File: src/rtl/dds_pkg.sv
// rtl/dds_pkg.sv - shared widths, FSM state encoding and wave-type codes for the DDS sweep path
package dds_pkg;

    localparam int FW_W_DEF    = 32;
    localparam int PW_W_DEF    = 12;
    localparam int DWELL_W_DEF = 24;

    typedef enum logic [1:0] {
        ST_IDLE = 2'd0,
        ST_RUN  = 2'd1,
        ST_DONE = 2'd2
    } sweep_state_t;

    localparam logic [1:0] WAVE_SINE     = 2'd0;
    localparam logic [1:0] WAVE_SQUARE   = 2'd1;
    localparam logic [1:0] WAVE_TRIANGLE = 2'd2;
    localparam logic [1:0] WAVE_SAWTOOTH = 2'd3;

endpackage

File: src/rtl/dds_dwell_cnt.sv
// rtl/dds_dwell_cnt.sv - loadable down-counter; tc flags the last clock of a dwell while enabled
module dds_dwell_cnt #(
    parameter int W = 24
) (
    input  logic         clk,
    input  logic         rst,
    input  logic         en,
    input  logic         load,
    input  logic [W-1:0] load_val,
    output logic         tc
);

    logic [W-1:0] cnt;

    always_ff @(posedge clk) begin
        if (rst) begin
            cnt <= '0;
        end else if (load) begin
            cnt <= load_val;
        end else if (cnt != '0) begin
            cnt <= cnt - W'(1);
        end
    end

    assign tc = en && (cnt == '0);

endmodule

File: src/rtl/dds_sweep_ctrl.sv
// rtl/dds_sweep_ctrl.sv - frequency-sweep sequencer feeding the DDS; SWEEP_TRIANGLE_EN adds up/down sweeps
module dds_sweep_ctrl
    import dds_pkg::*;
#(
    parameter int FW_W    = FW_W_DEF,
    parameter int PW_W    = PW_W_DEF,
    parameter int DWELL_W = DWELL_W_DEF
) (
    input  logic               sys_clk,
    input  logic               sys_rst,
    input  logic               start,
    input  logic               stop_req,
    input  logic               continuous,
    input  logic [FW_W-1:0]    f_start,
    input  logic [FW_W-1:0]    f_stop,
    input  logic [FW_W-1:0]    f_step,
    input  logic [DWELL_W-1:0] dwell,
    input  logic [PW_W-1:0]    p_word_in,
    input  logic [1:0]         wave_in,
    output logic               dds_en,
    output logic [FW_W-1:0]    f_word,
    output logic [PW_W-1:0]    p_word,
    output logic [1:0]         wave_type,
    output logic               busy,
    output logic               step_strobe,
    output logic               done
);

    sweep_state_t state, state_nxt;

    logic [FW_W-1:0]    f_start_r, f_stop_r, f_step_r;
    logic [DWELL_W-1:0] dwell_r, dwell_m1;
    logic               cont_r;

    logic               accept, advance, tc, cnt_load;
    logic               degenerate, up_end;
    logic [FW_W:0]      sum_up;
    logic [FW_W-1:0]    up_word, step_word;

    logic [FW_W-1:0]    f_word_d;
    logic               strobe_d, busy_d, done_d;

`ifdef SWEEP_TRIANGLE_EN
    logic               dir_r, dir_nxt;
    logic [FW_W:0]      diff_dn;
    logic [FW_W-1:0]    down_word;
`endif

    assign dwell_m1 = (dwell == '0) ? '0 : dwell - DWELL_W'(1);

    assign accept   = (state == ST_IDLE) && start && !stop_req;
    assign cnt_load = accept || advance;

    dds_dwell_cnt #(.W(DWELL_W)) u_dwell (
        .clk      (sys_clk),
        .rst      (sys_rst),
        .en       (state == ST_RUN),
        .load     (cnt_load),
        .load_val (accept ? dwell_m1 : dwell_r),
        .tc       (tc)
    );

    // Sums are one bit wider so a carry out of FW_W still reads as "past f_stop".
    assign sum_up     = {1'b0, f_word} + {1'b0, f_step_r};
    assign degenerate = (f_step_r == '0) || (f_start_r > f_stop_r);
    assign up_end     = degenerate || (f_word == f_stop_r);
    assign up_word    = (sum_up > {1'b0, f_stop_r}) ? f_stop_r : sum_up[FW_W-1:0];

`ifdef SWEEP_TRIANGLE_EN
    assign diff_dn   = {1'b0, f_word} - {1'b0, f_step_r};
    assign down_word = (diff_dn[FW_W] || (diff_dn[FW_W-1:0] < f_start_r)) ? f_start_r
                                                                          : diff_dn[FW_W-1:0];

    always_comb begin
        step_word = up_end ? f_start_r : up_word;
        dir_nxt   = dir_r;
        if (cont_r && !degenerate) begin
            if (!dir_r) begin
                if (f_word == f_stop_r) begin
                    dir_nxt   = 1'b1;
                    step_word = down_word;
                end else begin
                    step_word = up_word;
                end
            end else begin
                if (f_word == f_start_r) begin
                    dir_nxt   = 1'b0;
                    step_word = up_word;
                end else begin
                    step_word = down_word;
                end
            end
        end
    end
`else
    assign step_word = up_end ? f_start_r : up_word;
`endif

    // A stop request wins over a dwell end landing on the same cycle.
    assign advance = (state == ST_RUN) && !stop_req && tc && (cont_r || !up_end);

    always_ff @(posedge sys_clk) begin
        if (sys_rst) begin
            state <= ST_IDLE;
        end else begin
            state <= state_nxt;
        end
    end

    always_comb begin
        state_nxt = state;
        case (state)
            ST_IDLE: if (accept) state_nxt = ST_RUN;
            ST_RUN: begin
                if (stop_req) begin
                    state_nxt = ST_IDLE;
                end else if (tc && up_end && !cont_r) begin
                    state_nxt = ST_DONE;
                end
            end
            ST_DONE: state_nxt = ST_IDLE;
            default: state_nxt = ST_IDLE;
        endcase
    end

    always_comb begin
        f_word_d = f_word;
        strobe_d = 1'b0;
        busy_d   = (state_nxt == ST_RUN);
        done_d   = (state_nxt == ST_DONE);
        if (accept) begin
            f_word_d = f_start;
            strobe_d = 1'b1;
        end else if (advance) begin
            f_word_d = step_word;
            strobe_d = 1'b1;
        end
    end

    always_ff @(posedge sys_clk) begin
        if (sys_rst) begin
            f_start_r   <= '0;
            f_stop_r    <= '0;
            f_step_r    <= '0;
            dwell_r     <= '0;
            cont_r      <= 1'b0;
            f_word      <= '0;
            p_word      <= '0;
            wave_type   <= '0;
            busy        <= 1'b0;
            dds_en      <= 1'b0;
            step_strobe <= 1'b0;
            done        <= 1'b0;
        end else begin
            if (accept) begin
                f_start_r <= f_start;
                f_stop_r  <= f_stop;
                f_step_r  <= f_step;
                dwell_r   <= dwell_m1;
                cont_r    <= continuous;
                p_word    <= p_word_in;
                wave_type <= wave_in;
            end
            f_word      <= f_word_d;
            busy        <= busy_d;
            dds_en      <= busy_d;
            step_strobe <= strobe_d;
            done        <= done_d;
        end
    end

`ifdef SWEEP_TRIANGLE_EN
    always_ff @(posedge sys_clk) begin
        if (sys_rst) begin
            dir_r <= 1'b0;
        end else if (accept) begin
            dir_r <= 1'b0;
        end else if (advance) begin
            dir_r <= dir_nxt;
        end
    end
`endif

endmodule

File: config.mk
export PLATFORM = asap7
export DESIGN_NAME = dds_sweep_ctrl
export DESIGN_NICKNAME = d
export VERILOG_FILES = /design/src/rtl/dds_pkg.sv /design/src/rtl/dds_dwell_cnt.sv /design/src/rtl/dds_sweep_ctrl.sv
export SDC_FILE = /design/constraint.sdc
export NUM_CORES = 1
export LEC_CHECK = 0
export ABC_AREA = 1
export BUFFER_PORTS_ARGS = -buffer_cell BUFx4_ASAP7_75t_R
export CAP_MARGIN = 20
export CORE_AREA = 1 1 27.3 27.5
export CORNER = TC
export CTS_CLUSTER_DIAMETER = 25
export DETAILED_ROUTE_END_ITERATION = 8
export DIE_AREA = 0 0 28.3 28.5
export GPL_TIMING_DRIVEN = 0
export MAX_ROUTING_LAYER = M5
export PLACE_DENSITY_LB_ADDON = 0.3
export SETUP_SLACK_MARGIN = 15.0
export SLEW_MARGIN = 30
export SYNTH_ARGS = -nofsm -noshare
export SYNTH_HDL_FRONTEND = slang
export SYNTH_SLANG_ARGS = --single-unit
File: constraint.sdc
# times in ps, capacitances in fF
create_clock -name sys_clk -period 660 [get_ports sys_clk]
set_input_delay 33 -clock sys_clk [delete_from_list [all_inputs] [get_ports sys_clk]]
set_output_delay 33 -clock sys_clk [all_outputs]
set_load 10 [all_outputs]
==> results.cfg, run 1 <==
[timing]
min_period_ps = 621
hold_ws_ps = 6.67
relSlewSlack_pct = 57.0
setup_ws_ps = 39.5
hold_viol = 0
skew_ps = 10.2
slew_viol_final = 0
max_freq_mhz = 1610
rsz0062_at_grt = no
totalNegativeSetupSlack_ps = 0
period_share_pct = 94.0
worst_pin_slew_ps = 138
setup_viol = 0

[place]
gp_congestion = 0.699
detailed_place_hpwl_um = 5590
io_buffers = 187
post-place-ws_ps = 29.3

[logic_synthesis]
synth_area_um2 = 239
yosysSeqAreaShare_pct = 23.7
synth_cell_types = 39
ys_ff_latch = 194
synthArstFlopShare_pct = 0
synth_flop_cell = DFFHQNx1
yosys_warnings = 1
synthCells = 2072
syn-mean-instance-area_um2 = 0.115
synthesis.nets = 2212

[floorplanning]
start_util_pct = 34.8
core_area_um2 = 687
rows = 97
die_h_um = 28.5
dieArea_um2 = 807
io_pins = 189
chipWidth_um = 28.3

[routing]
wl_um = 6790
ant_nets = 0
drtIter0Drc = 276
m3_length_um = 3410
wl_m2_um = 2670
vias_per_cell = 7.08
dr_total_vias = 19300
dr.pass1.iters = 4
routedWlPerCell_um = 2.49
drc = 0
m4WireLength_um = 505

[clock_network]
insertion_delay_ps = 88
cts_max_level = 4
clockRootBuffer = BUFx8
cts_buffers = 17
clock_path_buffers = 2
clk_pin_slew_worst_paths_ps = 17
clock-sinks = 194
cts_tree = done

[global_route]
track_usage_pct = 13.2
grt-ovfl-total = 0
grt_pass1_vias = 18100
grt_max_degree = 21
grt_pass1_wl_um = 10100

[power_and_ir_drop]
power_density_mw_per_mm2 = 5530
p_leak_uw = 0.252
peakVddDrop_mv = 2.51

[setup_path]
critPathRequiredTime_ps = 736
start_kind = flip-flop
r2r-start = f_step_r[1]
crit_arrival_ps = 696
worstSetupPathType = reg2reg
reg2reg_depth = 21
endpoint_kind = flip-flop
worstSetupStartpoint = f_step_r[1]
worst-path-max-fanout = 10

[layout]
nets = 2608
fill_cells = 3524
area_growth_pct = 20.6
drive_gt1_share_pct = 36.6
n_antenna_cell = 0
fin_util_pct = 42.0

[worst_hold_path]
hp-class = in2reg
min_delay_path_depth = 3
hold_start = f_step[2]

[flow_run]
cap_violations = 0

[run_status]
status = finished, final reports clean
-- area by class of cell --
cell class | instances | area (um2) | share of cell area, %
Buffer | 107 | 8.25 | 2.86
Multi-Input combinational cell | 1499 | 162 | 56.3
Sequential cell | 194 | 56.6 | 19.6
Tap cell | 243 | 7.09 | 2.46
Inverter | 272 | 11.9 | 4.14
Timing Repair Buffer | 377 | 33.1 | 11.5
Clock inverter | 12 | 2.83 | 0.981
Clock buffer | 20 | 6.30 | 2.18
-- Yosys cell counts, types with 23 or more instances --
master,count,area [um2]
AOI21x1,218,25.4
NAND3x1,42,6.74
INVx1,270,11.8
AND2x2,41,3.59
OAI21x1,145,16.9
DFFHQNx1,194,56.6
AO21x1,102,8.92
NOR2x1,244,21.3
BUFx2,92,6.71
XOR2x2,62,9.94
XNOR2x2,55,8.82
OA21x2,179,18.3
AND3x1,23,2.01
NAND2x1,244,21.3
-- power by group --
part / switching, uW / internal [uW]
sequential: 41.1 / 413
clock: 175 / 221
combinational: 431 / 314
-- metal layers --
layer,share of wire (%),vias up,GRT usage (%)
M7,0,-,-
M2,39,10700,23.1
M5,2.9,0,2.28
M3,50,880,21.3
M1,-,7564,-
M6,0,0,-
M4,7.4,168,2.36
-- logic make-up after synthesis --
kind of cell	count (synthesis)	share of synthesized area [%]
AOI/OAI and AO/OA	698	32.2
xor gates and xnor gates	117	7.85
adders and majority gates	16	0.909
buffers and inverters	379	8.41
DFF	194	23.7
and+or+nand+nor	668	27.0
-- final timing paths --
path	end	slack, ps
max	f_word[23]	39
min	f_step_r[2]	7
max reg2reg	f_word[23]	39
min reg2reg	u_dwell.cnt[19]	65
-- worst max-delay path: stages (launching register included) --
cell and delay, ps:
DFFHQNx1 67, INVx1 25, FAx1 39, INVx1 23, NAND2x1 25, OAI21x1 29, NAND3x2 33, NAND2x1 25
AOI21x1 31, AND2x2 29, OAI21x1 14, NAND2x1 26, NOR2x1 23, NAND2x1 31, INVx1 17, NAND2x1 16
NOR3x1 19, OAI21x1 36, BUFx4f 43, OAI21x1 23, NAND2x1 20, AOI21x1 11
-- metrics by stage --
stage               cell area (um2)  cells  total power, uW
finish                          288   2724             1600
global route                    288   2724             1640
CTS                             287   2713             1600
detailed placement              265   2502             1190
global placement                265   2502             1180
floorplan                       239   2072             1070
-- flip-flops by register name, indices dropped and copies added (netlist names) --
name	cells
f_start_r	32
dwell_r	24
state	2
f_word	32
step_strobe	1
f_step_r	32
p_word	12
wave_type	2
cont_r	1
u_dwell.cnt	24
f_stop_r	32
-- placed cells by master (no fill, tap or decap), drive strengths merged, types with 10 or more instances in the layout --
cell    count
OA21      179
XNOR2      55
OA211      20
AOI21     218
AO21      102
OAI21     145
AND4       10
AND3       23
NAND3      43
OR3        13
MAJ        15
INV       278
NOR2      247
DFFHQN    194
AND2       41
BUF       504
NOR3       21
NAND2     253
XOR2       62
-- what timing repair did --
item | 4_1_cts | 5_1_grt
setup endpoints to repair | 0 | 32
hold endpoints to repair | 114 | 3
hold buffers | 179 | 3
setup buffers | 0 | 8
resized for setup | 0 | 3
(Power assumes the default switching activity.)
==> inputs of run 2 (changes only) <==
--- a/config.mk
+++ b/config.mk
@@ -10,6 +10,7 @@
 export CAP_MARGIN = 20
 export CORE_AREA = 1 1 27.3 27.5
 export CORNER = TC
+export CTS_BUF_LIST = BUFx8_ASAP7_75t_R
 export CTS_CLUSTER_DIAMETER = 25
 export DETAILED_ROUTE_END_ITERATION = 8
 export DIE_AREA = 0 0 28.3 28.5
==> run 2 against run 1 <==
  * First-iteration DRC count is 4.0% lower
  * Cell count fell by 1.9%
  * Via count is 1.6% lower
  * Routed wire length fell by 0.63%
  * Critical path type unchanged
==> results.cfg, run 2 (synthesis results as in run 1) <==
[run_status]
status = finished, final reports clean

[setup_path]
start_kind = flip-flop
r2r_slack_ps = 41
reg2reg_depth = 20
worstSetupPathType = reg2reg
worst-path-max-fanout = 10
crit_arrival_ps = 677
critPathRequiredTime_ps = 718
endpoint_kind = flip-flop
r2r-end = f_word[11]
r2r-start = f_step_r[1]

[layout]
final_cell_area_um2 = 282
n_antenna_cell = 0
layout.cells.non_filler = 2671
final_common_cell = INVx1
area_growth_pct = 17.8
nets = 2555
drive_gt1_share_pct = 35.3
layout_common_cells = 270 x INVx1, 244 x NOR2x1, 244 x NAND2x1

[timing]
period_share_pct = 93.8
max_freq_mhz = 1620
skew_ps = 7.16
min_period_ps = 619
rsz0062_at_grt = no
hold_viol = 0
relSlewSlack_pct = 58.2
worst_pin_slew_ps = 134
totalNegativeSetupSlack_ps = 0
setup_viol = 0
slew_viol_final = 0
setup_ws_ps = 41.1

[routing]
dr.pass1.iters = 5
ant_nets = 0
routedWlPerCell_um = 2.53
dr_total_vias = 19000
drc = 0
wl_um = 6750
vias_per_cell = 7.10
drtIter0Drc = 265

[worst_hold_path]
min_delay_path_depth = 4
hp-class = in2reg
min_to = f_start_r[21]
hold_start = f_start[21]

[clock_network]
clockRootBuffer = BUFx8
cts_max_level = 4
cts_buffers = 17
cts_tree = done
clock-sinks = 194
clock_path_buffers = 2
clk_pin_slew_worst_paths_ps = 23
insertion_delay_ps = 74

[place]
post-place-ws_ps = 29.3
gp_congestion = 0.699
place_inst = 2502
io_buffers = 187
placed_cell_area_um2 = 265
detailed_place_hpwl_um = 5590

[floorplanning]
start_util_pct = 34.8
dieArea_um2 = 807
die_h_um = 28.5
io_pins = 189
core_area_um2 = 687
rows = 97
chipWidth_um = 28.3

[power_and_ir_drop]
power_density_mw_per_mm2 = 5180
p_leak_uw = 0.243
peakVddDrop_mv = 1.95
p_sw_uw = 628
p_sw_share_pct = 43.0
p_total_uw = 1460
internal_power_uw = 831
power_frac_comb_pct = 50.8
power.share.clock_pct = 18.3
seqPwrFrac_pct = 30.9

[global_route]
grt-ovfl-total = 0
track_usage_pct = 13.1
grt_pass1_vias = 17800
grt_max_degree = 21
grt_pass1_wl_um = 10000

[flow_run]
cap_violations = 0
## run 2: changes by cell type in the layout (fill, tap and decap cells not counted), sizes merged
cell	before	now
BUF	504	449
INV	278	280
## run 2: stage by stage
stage	util [%]	hold WS (ps)
6_report	41.0	3.78
3_3_place_gp	38.6	67.9
3_5_place_dp	38.6	68.0
5_1_grt	41.0	-1.04
2_1_floorplan	-	40.2
4_1_cts	40.7	0.118
## run 2: power by group through the flow
stage               Sequential, uW  Combinational (uW)  Clock [uW]
floorplan                      460                 607           0
global placement               465                 716           0
detailed placement             466                 722           0
CTS                            451                 736         270
global route                   453                 772         281
finish                         451                 740         267
## run 2: timing repair
action,4_1_cts,5_1_grt
hold buffers,117,12
setup buffers,0,8
endpoints found under the setup margin,0,32
resized for setup,0,4
endpoints found under the hold margin,104,12
## run 2: how the worst max path moves through the flow
stage / slack, ps / depth (start not counted) / to / startpoint
after detailed placement: 29 / 20 / f_word[13] / f_word[0]
final: 41 / 20 / f_word[11] / f_step_r[1]
after CTS: 30 / 20 / f_word[31] / f_word[1]
after floorplan: 63 / 20 / f_word[14] / f_word[1]
after global placement: 32 / 20 / f_word[13] / f_word[0]
after global routing: 17 / 20 / f_word[11] / f_step_r[1]
## run 2: layout make-up
type                       count  area (um2)
buffer                       107        8.25
clock buffer                  18        3.15
clock inverter                14        3.00
fill                        3510         406
inverter                     272        11.9
multi-input combinational   1499         162
sequential                   194        56.6
tap                          243        7.09
timing repair buffer         324        29.2
## run 2: layer usage
layer / global-route usage, % / vias up / wire length (um)
M1: - / 7458 / -
M2: 23.1 / 10500 / 2680
M5: 2.44 / 0 / 194
M7: - / - / 0
M4: 2.18 / 157 / 482
M3: 21.1 / 852 / 3390
M6: - / 0 / 0
## run 2: worst max-delay path, cell delays in order, from the launching register on
cell and delay [ps]:
DFFHQNx1 68, INVx1 25, FAx1 39, INVx1 23
NAND2x1 25, OAI21x1 29, NAND3x2 33, NAND2x1 25
AOI21x1 31, AND2x2 29, OAI21x1 14, NAND2x1 26
NOR2x1 23, NAND2x1 31, NOR2x1 30, NAND3x1 27
OAI21x1 31, BUFx3 42, NAND2x1 20, NAND2x1 12
AOI21x1 12
